File: config.mk
export PLATFORM = ihp-sg13g2
export DESIGN_NAME = clock_rate_controller
export DESIGN_NICKNAME = d
export VERILOG_FILES = /design/src/rtl/clock_ctrl_pkg.sv /design/src/rtl/clock_rate_controller_half_period_counter.sv /design/src/rtl/clock_rate_controller.sv
export SDC_FILE = /design/constraint.sdc
export NUM_CORES = 1
export LEC_CHECK = 0
export ABC_AREA = 0
export CAP_MARGIN = 20
export CELL_PAD_IN_SITES_DETAIL_PLACEMENT = 2
export CELL_PAD_IN_SITES_GLOBAL_PLACEMENT = 2
export CORE_ASPECT_RATIO = 0.6
export CORE_MARGIN = 20
export CORE_UTILIZATION = 39
export CTS_CLUSTER_SIZE = 4
export DETAILED_ROUTE_END_ITERATION = 10
export DONT_BUFFER_PORTS = 1
export PLACE_DENSITY_LB_ADDON = 0.1
export SLEW_MARGIN = 5
export SYNTH_ARGS = -nofsm -noshare
export SYNTH_HDL_FRONTEND = slang
export SYNTH_SLANG_ARGS = --single-unit
File: constraint.sdc
create_clock -name i_clock -period 1.85 [get_ports i_clock]
set_input_delay 0.37 -clock i_clock [delete_from_list [all_inputs] [get_ports i_clock]]
set_output_delay 0.37 -clock i_clock [all_outputs]
set_load 0.1 [all_outputs]
File: src/rtl/clock_ctrl_pkg.sv
// Shared definitions for the clock-rate controller slice.
//   ctrl_state_t       : controller FSM state encoding
//   DEFAULT_HALF_12MHZ : half-period after reset (12 MHz / (2 * 600000) = 10 Hz)
package clock_ctrl_pkg;

    typedef enum logic [1:0] {
        ST_IDLE     = 2'd0,
        ST_RUN      = 2'd1,
        ST_STOPPING = 2'd2
    } ctrl_state_t;

    localparam logic [19:0] DEFAULT_HALF_12MHZ = 20'd600000;

endpackage

File: src/rtl/clock_rate_controller_half_period_counter.sv
// Half-period counter: counts 0..H-1 and wraps to 0 on terminal count.
//   i_clock    : system clock
//   i_reset    : synchronous, active-high reset
//   i_clear    : hold the count at 0
//   i_enable   : advance the count this cycle
//   i_half     : active half-period H (never 0)
//   o_terminal : count == H-1
module half_period_counter #(
    parameter int unsigned WIDTH = 20
) (
    input  logic             i_clock,
    input  logic             i_reset,
    input  logic             i_clear,
    input  logic             i_enable,
    input  logic [WIDTH-1:0] i_half,
    output logic             o_terminal
);

    localparam logic [WIDTH-1:0] ONE = WIDTH'(1);

    logic [WIDTH-1:0] r_count;

    assign o_terminal = (r_count == (i_half - ONE));

    always_ff @(posedge i_clock) begin
        if (i_reset || i_clear) begin
            r_count <= '0;
        end else if (i_enable) begin
            r_count <= o_terminal ? '0 : r_count + ONE;
        end
    end

endmodule

File: src/rtl/clock_rate_controller.sv
// Runtime-programmable clock-enable generator with glitch-free rate change.
//   i_clock     : system clock, rising edge
//   i_reset     : synchronous, active-high reset
//   i_enable    : 1 = run divided clock, 0 = stop at next period boundary
//   i_div_valid : new half-period offered
//   i_div_value : requested half-period in cycles (0 treated as 1)
//   o_div_ready : no change pending, a value can be accepted
//   o_clock     : registered divided clock, 50% duty
//   o_tick      : one-cycle pulse with each 0->1 edge of o_clock
//   o_busy      : controller not idle
module clock_rate_controller
    import clock_ctrl_pkg::*;
#(
    parameter int unsigned      WIDTH        = 20,
    parameter logic [WIDTH-1:0] DEFAULT_HALF = WIDTH'(DEFAULT_HALF_12MHZ)
) (
    input  logic             i_clock,
    input  logic             i_reset,
    input  logic             i_enable,
    input  logic             i_div_valid,
    input  logic [WIDTH-1:0] i_div_value,
    output logic             o_div_ready,
    output logic             o_clock,
    output logic             o_tick,
    output logic             o_busy
);

    localparam logic [WIDTH-1:0] ONE = WIDTH'(1);

    ctrl_state_t      r_state;
    logic [WIDTH-1:0] r_half;
    logic [WIDTH-1:0] r_pend_val;
    logic             r_pend;
    logic             r_clock;
    logic             r_tick;

    ctrl_state_t      w_next_state;
    logic             w_clock_next;
    logic             w_tick_next;
    logic             w_apply;
    logic             w_accept;
    logic             w_terminal;

    half_period_counter #(.WIDTH(WIDTH)) u_counter (
        .i_clock    (i_clock),
        .i_reset    (i_reset),
        .i_clear    (r_state == ST_IDLE),
        .i_enable   (r_state != ST_IDLE),
        .i_half     (r_half),
        .o_terminal (w_terminal)
    );

    assign w_accept    = i_div_valid && !r_pend;
    assign o_div_ready = !r_pend;
    assign o_clock     = r_clock;
    assign o_tick      = r_tick;
    assign o_busy      = (r_state != ST_IDLE);

    always_ff @(posedge i_clock) begin
        if (i_reset) begin
            r_state <= ST_IDLE;
        end else begin
            r_state <= w_next_state;
        end
    end

    // A disabled controller stops at whichever boundary comes first: a
    // falling edge, or the end of a low phase (suppressing that rise).
    always_comb begin
        w_next_state = r_state;
        w_clock_next = r_clock;
        w_tick_next  = 1'b0;
        w_apply      = 1'b0;
        unique case (r_state)
            ST_IDLE: begin
                w_clock_next = 1'b0;
                w_apply      = r_pend;
                if (i_enable) begin
                    w_next_state = ST_RUN;
                end
            end
            ST_RUN, ST_STOPPING: begin
                if (w_terminal) begin
                    if (!i_enable) begin
                        w_next_state = ST_IDLE;
                        w_clock_next = 1'b0;
                        w_apply      = r_pend;
                    end else begin
                        w_next_state = ST_RUN;
                        w_clock_next = !r_clock;
                        w_tick_next  = !r_clock;
                        w_apply      = r_clock && r_pend;
                    end
                end else begin
                    w_next_state = i_enable ? ST_RUN : ST_STOPPING;
                end
            end
            default: begin
                w_next_state = ST_IDLE;
                w_clock_next = 1'b0;
            end
        endcase
    end

    // Apply and accept are mutually exclusive: apply needs a pending value,
    // accept needs none.
    always_ff @(posedge i_clock) begin
        if (i_reset) begin
            r_half     <= DEFAULT_HALF;
            r_pend_val <= '0;
            r_pend     <= 1'b0;
            r_clock    <= 1'b0;
            r_tick     <= 1'b0;
        end else begin
            r_clock <= w_clock_next;
            r_tick  <= w_tick_next;
            if (w_apply) begin
                r_half <= r_pend_val;
                r_pend <= 1'b0;
            end
            if (w_accept) begin
                r_pend_val <= (i_div_value == '0) ? ONE : i_div_value;
                r_pend     <= 1'b1;
            end
        end
    end

endmodule

File: ihp-sg13g2_excerpts/config.mk
# From ihp-sg13g2/config.mk (excerpt)
# The design's config.mk overrides what is set with ?=.
export DONT_USE_CELLS += \
sg13g2_lgcp_1 \
sg13g2_sighold \
sg13g2_slgcp_1 \
sg13g2_dfrbp_2
export IO_PLACER_V ?= Metal2
export IO_PLACER_H ?= Metal3
export CORE_MARGIN ?= 17.5
export PLACE_DENSITY ?= 0.65
export MIN_ROUTING_LAYER    ?= Metal2
export MAX_ROUTING_LAYER    ?= Metal5
File: ihp-sg13g2_excerpts/tech.lef
# From ihp-sg13g2/lef/sg13g2_tech.lef (excerpt)
LAYER Metal2
  TYPE ROUTING ;
  DIRECTION VERTICAL ;
  PITCH 0.48 ;
  WIDTH 0.20 ;
END Metal2
LAYER Metal3
  TYPE ROUTING ;
  DIRECTION HORIZONTAL ;
  PITCH 0.42 ;
  WIDTH 0.20 ;
END Metal3
LAYER Metal4
  TYPE ROUTING ;
  DIRECTION VERTICAL ;
  PITCH 0.48 ;
  WIDTH 0.20 ;
END Metal4
LAYER Metal5
  TYPE ROUTING ;
  DIRECTION HORIZONTAL ;
  PITCH 0.42 ;
  WIDTH 0.20 ;
END Metal5
# From ihp-sg13g2/lef/sg13g2_stdcell.lef (excerpt)
SITE CoreSite
  CLASS CORE ;
  SIZE 0.48 BY 3.78 ;
END CoreSite
File: ihp-sg13g2_excerpts/setRC.tcl
# From ihp-sg13g2/setRC.tcl (excerpt)
# kohm/um and pF/um, for estimates until the routed wires are extracted.
set_layer_rc -layer Metal2 -resistance 2.53519E-03 -capacitance 1.69121E-04
set_layer_rc -layer Metal3 -resistance 1.54329E-03 -capacitance 1.82832E-04
set_layer_rc -layer Metal4 -resistance 6.31424E-04 -capacitance 1.66454E-04
set_layer_rc -layer Metal5 -resistance 6.84051E-04 -capacitance 8.57431E-05
set_wire_rc -signal -resistance 2.07259E-03 -capacitance 1.73072E-04
set_wire_rc -clock -resistance 2.48603E-03 -capacitance 1.44812E-04
File: ihp-sg13g2_excerpts/cells.lib
/* Parts of the Liberty data used for synthesis and timing (excerpt, values as in the source).
   Cells: for some kinds of gate, the type with the most total area after synthesis. It also covers
   part of the worst setup path after synthesis. Delay tables are given for some arcs of that path,
   cut to the rows and columns near its slews and loads. Where several tables fit an arc's edges,
   the slowest sets its delay; tables that set no delay on this path are left out. Other cells,
   attributes and tables are omitted. */
/* ihp-sg13g2/lib/sg13g2_stdcell_typ_1p20V_25C.lib */
library (sg13g2_stdcell_typ_1p20V_25C) {
  delay_model : table_lookup;
  capacitive_load_unit (1,pf);
  leakage_power_unit : "1pW";
  time_unit : "1ns";
  voltage_unit : "1V";
  nom_temperature : 25;
  nom_voltage : 1.2;
  operating_conditions (sg13g2_stdcell_typ_1p20V_25C) {
    process : 1;
    temperature : 25;
    voltage : 1.2;
  }
  lu_table_template (TIMING_DELAY_7x7ds1) {
    variable_1 : input_net_transition;
    variable_2 : total_output_net_capacitance;
  }
  cell (sg13g2_a21o_1) {
    area : 12.7008;
    pin (X) {
      direction : "output";
      function : "((A1*A2)+B1)";
      timing () {
        related_pin : "B1";
        timing_sense : positive_unate;
        timing_type : combinational;
        when : "(A1 * !A2)";
        cell_fall (TIMING_DELAY_7x7ds1) {
          index_1 ("0.0186, 0.0966");
          index_2 ("0.001, 0.0234, 0.039");
          values ( \
            "0.0901402, 0.154753, 0.190701", \
            "0.12255, 0.187535, 0.223801" \
          );
        }
      }
    }
    pin (A1) {
      direction : "input";
      capacitance : 0.00271758;
    }
    pin (A2) {
      direction : "input";
      capacitance : 0.00280734;
    }
    pin (B1) {
      direction : "input";
      capacitance : 0.00263163;
    }
  }
  cell (sg13g2_buf_8) {
    area : 23.5872;
    pin (X) {
      direction : "output";
      function : "A";
      timing () {
        related_pin : "A";
        timing_sense : positive_unate;
        timing_type : combinational;
        cell_rise (TIMING_DELAY_7x7ds1) {
          index_1 ("0.174, 0.3294");
          index_2 ("0.001, 0.1872, 0.312");
          values ( \
            "0.118276, 0.194256, 0.23788", \
            "0.153844, 0.234287, 0.277558" \
          );
        }
      }
    }
    pin (A) {
      direction : "input";
      capacitance : 0.00856578;
    }
  }
  cell (sg13g2_dfrbpq_1) {
    area : 48.9888;
    cell_leakage_power : 510.516;
    pin (Q) {
      direction : "output";
      function : "IQ";
    }
    pin (CLK) {
      direction : "input";
      capacitance : 0.00276968;
    }
    pin (D) {
      direction : "input";
      capacitance : 0.00141962;
    }
    pin (RESET_B) {
      direction : "input";
      capacitance : 0.00508666;
    }
    ff (IQ,IQN) {
      clear : "RESET_B'";
      clocked_on : "CLK";
      next_state : "D";
    }
  }
  cell (sg13g2_mux2_1) {
    area : 18.144;
    cell_leakage_power : 246.339;
    pin (X) {
      direction : "output";
      function : "(!S*A0)+(S*A1)";
    }
    pin (A0) {
      direction : "input";
      capacitance : 0.00278055;
    }
    pin (A1) {
      direction : "input";
      capacitance : 0.00288461;
    }
    pin (S) {
      direction : "input";
      capacitance : 0.00505031;
    }
  }
  cell (sg13g2_nand2_1) {
    area : 7.2576;
    cell_leakage_power : 81.2456;
    pin (Y) {
      direction : "output";
      function : "!(A*B)";
    }
    pin (A) {
      direction : "input";
      capacitance : 0.00288593;
    }
    pin (B) {
      direction : "input";
      capacitance : 0.00297812;
    }
  }
  cell (sg13g2_nand4_1) {
    area : 10.8864;
    pin (Y) {
      direction : "output";
      function : "!(A*B*C*D)";
      timing () {
        related_pin : "C";
        timing_sense : negative_unate;
        timing_type : combinational;
        cell_fall (TIMING_DELAY_7x7ds1) {
          index_1 ("0.0186, 0.0966, 0.174");
          index_2 ("0.001, 0.0234");
          values ( \
            "0.0791897, 0.257114", \
            "0.10484, 0.287102", \
            "0.122763, 0.31317" \
          );
        }
      }
    }
    pin (A) {
      direction : "input";
      capacitance : 0.00287103;
    }
    pin (B) {
      direction : "input";
      capacitance : 0.00301034;
    }
    pin (C) {
      direction : "input";
      capacitance : 0.00302907;
    }
    pin (D) {
      direction : "input";
      capacitance : 0.00299934;
    }
  }
  cell (sg13g2_o21ai_1) {
    area : 9.072;
    pin (Y) {
      direction : "output";
      function : "!((A1+A2)*B1)";
      timing () {
        related_pin : "A1";
        timing_sense : negative_unate;
        timing_type : combinational;
        cell_rise (TIMING_DELAY_7x7ds1) {
          index_1 ("0.0186, 0.0966");
          index_2 ("0.001, 0.0234, 0.039");
          values ( \
            "0.0668415, 0.223627, 0.330984", \
            "0.0953483, 0.256032, 0.363672" \
          );
        }
      }
    }
    pin (A1) {
      direction : "input";
      capacitance : 0.00337155;
    }
    pin (A2) {
      direction : "input";
      capacitance : 0.0033406;
    }
    pin (B1) {
      direction : "input";
      capacitance : 0.00320963;
    }
  }
  cell (sg13g2_or4_1) {
    area : 14.5152;
    pin (X) {
      direction : "output";
      function : "(A+B+C+D)";
      timing () {
        related_pin : "A";
        timing_sense : positive_unate;
        timing_type : combinational;
        cell_fall (TIMING_DELAY_7x7ds1) {
          index_1 ("0.0186, 0.0966, 0.174");
          index_2 ("0.001, 0.0234");
          values ( \
            "0.186325, 0.273292", \
            "0.21251, 0.299456", \
            "0.231399, 0.318971" \
          );
        }
      }
    }
    pin (A) {
      direction : "input";
      capacitance : 0.00258785;
    }
    pin (B) {
      direction : "input";
      capacitance : 0.00249715;
    }
    pin (C) {
      direction : "input";
      capacitance : 0.00246439;
    }
    pin (D) {
      direction : "input";
      capacitance : 0.00238229;
    }
  }
  cell (sg13g2_xor2_1) {
    area : 14.5152;
    cell_leakage_power : 184.817;
    pin (X) {
      direction : "output";
      function : "(A^B)";
    }
    pin (A) {
      direction : "input";
      capacitance : 0.00574527;
    }
    pin (B) {
      direction : "input";
      capacitance : 0.00513561;
    }
  }
}
== Cells and area after synthesis, for the excerpt's cell types ==
Cells by type
  dfrbpq_1: count 65, area of all instances 3184.3 um^2
  mux2_1: count 21, area of all instances 381.0 um^2
  nand2_1: count 46, area of all instances 333.8 um^2
  xor2_1: count 22, area of all instances 319.3 um^2
  buf_8: count 7, area of all instances 165.1 um^2
  nand4_1: count 12, area of all instances 130.6 um^2
  o21ai_1: count 8, area of all instances 72.6 um^2
  a21o_1: count 3, area of all instances 38.1 um^2
  or4_1: count 2, area of all instances 29.0 um^2
  other types (26): count 231, area of all instances 2291.5 um^2
  all cells: count 417, area of all instances 6945.4 um^2

== Slew, load and delay along the worst setup path after synthesis ==
Ideal clock, no wire load.
Launch
  path kind: register -> register
  clock arrival at the launching flip-flop: 0.0000 ns
Arcs
  dfrbpq_1: pins CLK -> Q, transitions rise -> fall, input slew 0.0000 ns, load 0.0084 pF, cell delay 0.1635 ns, arrival at the output 0.1635 ns
  buf_8: pins A -> X, transitions fall -> fall, input slew 0.0358 ns, load 0.0203 pF, cell delay 0.0781 ns, arrival at the output 0.2415 ns
  or4_2: pins A -> X, transitions fall -> fall, input slew 0.0238 ns, load 0.0086 pF, cell delay 0.2510 ns, arrival at the output 0.4926 ns
  or4_1: pins A -> X, transitions fall -> fall, input slew 0.0616 ns, load 0.0022 pF, cell delay 0.2055 ns, arrival at the output 0.6981 ns
  buf_1: pins A -> X, transitions fall -> fall, input slew 0.0397 ns, load 0.0149 pF, cell delay 0.0960 ns, arrival at the output 0.7941 ns
  a21o_1: pins B1 -> X, transitions fall -> fall, input slew 0.0552 ns, load 0.0060 pF, cell delay 0.1197 ns, arrival at the output 0.9138 ns
  a22oi_1: pins B2 -> Y, transitions fall -> rise, input slew 0.0365 ns, load 0.0031 pF, cell delay 0.0681 ns, arrival at the output 0.9818 ns
  nand4_1: pins C -> Y, transitions rise -> fall, input slew 0.0717 ns, load 0.0036 pF, cell delay 0.1172 ns, arrival at the output 1.0990 ns
  buf_4: pins A -> X, transitions fall -> fall, input slew 0.0882 ns, load 0.0146 pF, cell delay 0.1054 ns, arrival at the output 1.2044 ns
  o21ai_1: pins A1 -> Y, transitions fall -> rise, input slew 0.0286 ns, load 0.0225 pF, cell delay 0.2215 ns, arrival at the output 1.4260 ns
  buf_8: pins A -> X, transitions rise -> rise, input slew 0.2537 ns, load 0.0510 pF, cell delay 0.1575 ns, arrival at the output 1.5835 ns
  mux2_1: pins S -> X, transitions rise -> fall, input slew 0.0481 ns, load 0.0014 pF, cell delay 0.1525 ns, arrival at the output 1.7360 ns
End of the path
  arrival: 1.7360 ns
  data required time: 1.7282 ns
  slack: -0.0078 ns

==> metrics.txt <==
library cells used by synthesis 35; clk buf depth 2; share of cells above drive strength 1 roughly 15%; Syn. warnings 1; antenna viol nets, final 0; Die Y approximately 140 µm; Seq/Total Area, Yosys around 46%; worst hold-check path type in -> reg; starting density of the core between 40% and 50%; largest net degree at the start of global routing 65; total power 4.12 mW; placed cells about 490; Slew @ Worst Pin around 450 ps; number of cells in the finished layout apart from fillers 535; final layout net count between 500 and 600; final hold violations 0; Syn Area/Cell 16.7 µm²; WP data arrival 2100 ps; final setup fails 40; Max Clock Skew 7.15 ps; clock latency on the worst-skew pair about 300 ps; H-tree Lvls 4; failing checks fanout limit, setup timing; GP Congestion between 0.4 and 0.5; Synth area leader dfrbpq_1; Fill cells about 1.0k; Critical Path Sink Type register; Synth Register Bits 65; Crit path required time 2030 ps; R2R Setup Slk -70 ps; RSZ-0062 raised after global routing true; Period Utilization, post-route 104%; setup ws final -71.2 ps; cell area after layout 0.00868 mm²; Synth top area share approximately 46%; WL/cell approximately 28 µm; largest cells by area after synthesis dfrbpq_1 (46%), mux2_1 (5.5%), nand2_1 (4.8%); ANT cells 0; Max transition margin between 80% and 90%; Total GRT Usage around 7%; Tapcell Cnt 0; Clk pin slew, worst setup/hold paths roughly 30 ps; Max Cap Violations 0; Main synth FF type dfrbpq_1; routed via count between 3k and 4k; area grow syn2layout 24.9%; # IOs 28; CTS root buffer buf_8; peak supply drop approximately 0.0070 V; CP Max Fanout 8; total CTS buffers 17; Vias/cell roughly 5.6; status finished with violations; Post-route DRC 0; fin. max-slew vios 0; first-pass GRT wire length approximately 23,000 µm; Post-Place Setup Slack -123 ps; DP Area around 0.0074 mm²; PortBufs 0; TritonRoute pass-1 iters 4; die width 212 µm; DRT Wirelength approximately 15,000 µm; Post-Syn Area 0.00695 mm²; die area between 0.03 and 0.04 mm²; leakage power ~560 nW; critical path class reg -> reg; fmax about 520 MHz; Cell Rows 26; Power Density ~480 mW/mm²; Final HPWL DP approximately 11,000 µm; Cells after Synth about 420; CTS tree built; post-layout min period about 1900 ps; crit path launch type register; max-fanout violation count 1; # clock sinks 65; initial antenna violation count 0; fin util between 50% and 60%; vias in the first global route between 3k and 4k; core area ~0.017 mm²; Iter 0 DRT Violations between 100 and 150; total gr overflow 0
-- final timing paths --
| path | to | startpoint | cells past startpoint |
|---|---|---|---|
| setup reg to reg | r_half[0] | r_half[6] | 11 |
| hold / removal | r_pend_val[15] | i_reset | 1 |
| hold reg to reg | r_pend_val[15] | r_pend_val[15] | 2 |
| setup / recovery | r_half[0] | r_half[6] | 11 |
-- repair_timing --
| action | in CTS | in global routing |
|---|---|---|
| hold endpoints to repair | 0 | 0 |
| endpoints found under the setup margin | 40 | 43 |
| pin swaps | 26 | 7 |
| hold buffers | 0 | 0 |
| resized for setup | 42 | 17 |
| setup buffers | 9 | 3 |
-- Yosys cell counts, types with 9 or more instances --
cell,number
or2_1,20
nand3_1,9
nor2_1,32
dfrbpq_1,65
nor3_1,14
buf_1,20
mux2_1,21
nand2_1,46
xor2_1,22
a21oi_1,24
nand4_1,12
xnor2_1,14
nor4_1,9
nor2b_1,33
nand3b_1,9
-- metal layers --
layer / wire, µm / share of wire (%) / global-route usage (%)
Metal2: 8080 / 55 / 17.5
Metal3: 6560 / 44 / 11.1
Metal4: 128 / 0.87 / 0.0303
Metal5: 0 / 0 / 0
-- stage by stage --
step / TNS, ps / hold WS [ps]
CTS: -729 / 117
floorplan: 0 / 276
detailed placement: -3120 / 290
global placement: -38.4 / 283
global route: -6110 / 110
finish: -1320 / 128
-- registers in the layout, indices dropped and copies added, names as in the netlist --
| signal | flops |
|---|---|
| r_state | 2 |
| u_counter.r_count | 20 |
| o_tick | 1 |
| r_pend_val | 20 |
| r_pend | 1 |
| r_half | 20 |
| o_clock | 1 |
-- logic make-up after synthesis --
| kind of cell | count (synthesis) | share of synthesized area, % |
|---|---|---|
| and+or+nand+nor | 209 | 27.7 |
| DFF | 65 | 45.8 |
| AOI/OAI and AO/OA | 40 | 5.61 |
| buffers and inverters | 40 | 6.27 |
| xor gates and xnor gates | 36 | 7.52 |
| muxes | 26 | 6.92 |
| other | 1 | 0.104 |
-- placed cells by master (no fill, tap or decap), drive strengths merged --
cell type / synthesis / final
buf: 31 / 72
a21oi: 24 / 24
nand4: 12 / 12
or3: 4 / 4
or4: 3 / 3
xnor2: 14 / 14
a21o: 3 / 3
inv: 7 / 22
mux2: 26 / 26
nand2b: 8 / 8
nand3: 9 / 9
nand3b: 9 / 9
nor4: 12 / 12
and4: 3 / 3
dfrbpq: 65 / 65
nand2: 46 / 46
o21ai: 8 / 8
nor3: 15 / 15
xor2: 22 / 22
a221oi: 2 / 2
and3: 1 / 1
a22oi: 3 / 3
and2: 2 / 2
nor2b: 33 / 33
or2: 20 / 20
nor2: 32 / 32
tiehi: 1 / 65
-- where the power goes --
| part | total, mW | internal, mW | switching, mW |
|---|---|---|---|
| clock | 1.87 | 1.32 | 0.555 |
| combinational | 0.275 | 0.133 | 0.141 |
| sequential | 1.98 | 1.95 | 0.0262 |
| total | 4.12 | 3.40 | 0.722 |
-- final cells by class --
cell class	count	area (µm²)	area share [%]
Clock buffer	17	749	8.64
Clock inverter	15	81.6	0.941
Inverter	7	38.1	0.439
Multi-Input combinational cell	311	3450	39.8
Sequential cell	65	3190	36.8
Tie cell	65	472	5.44
Timing Repair Buffer	55	691	7.97
-- worst max-delay path, stage by stage (launching register included) --
cell and delay (ps):
dfrbpq_2 200, nor4_2 250, buf_1 140, buf_2 80, nand4_1 120, nand2b_1 130, a22oi_1 80, nand4_1 200
o21ai_1 160, buf_4 170, buf_16 90, mux2_2 170
Power figures use the tool's default switching activity.
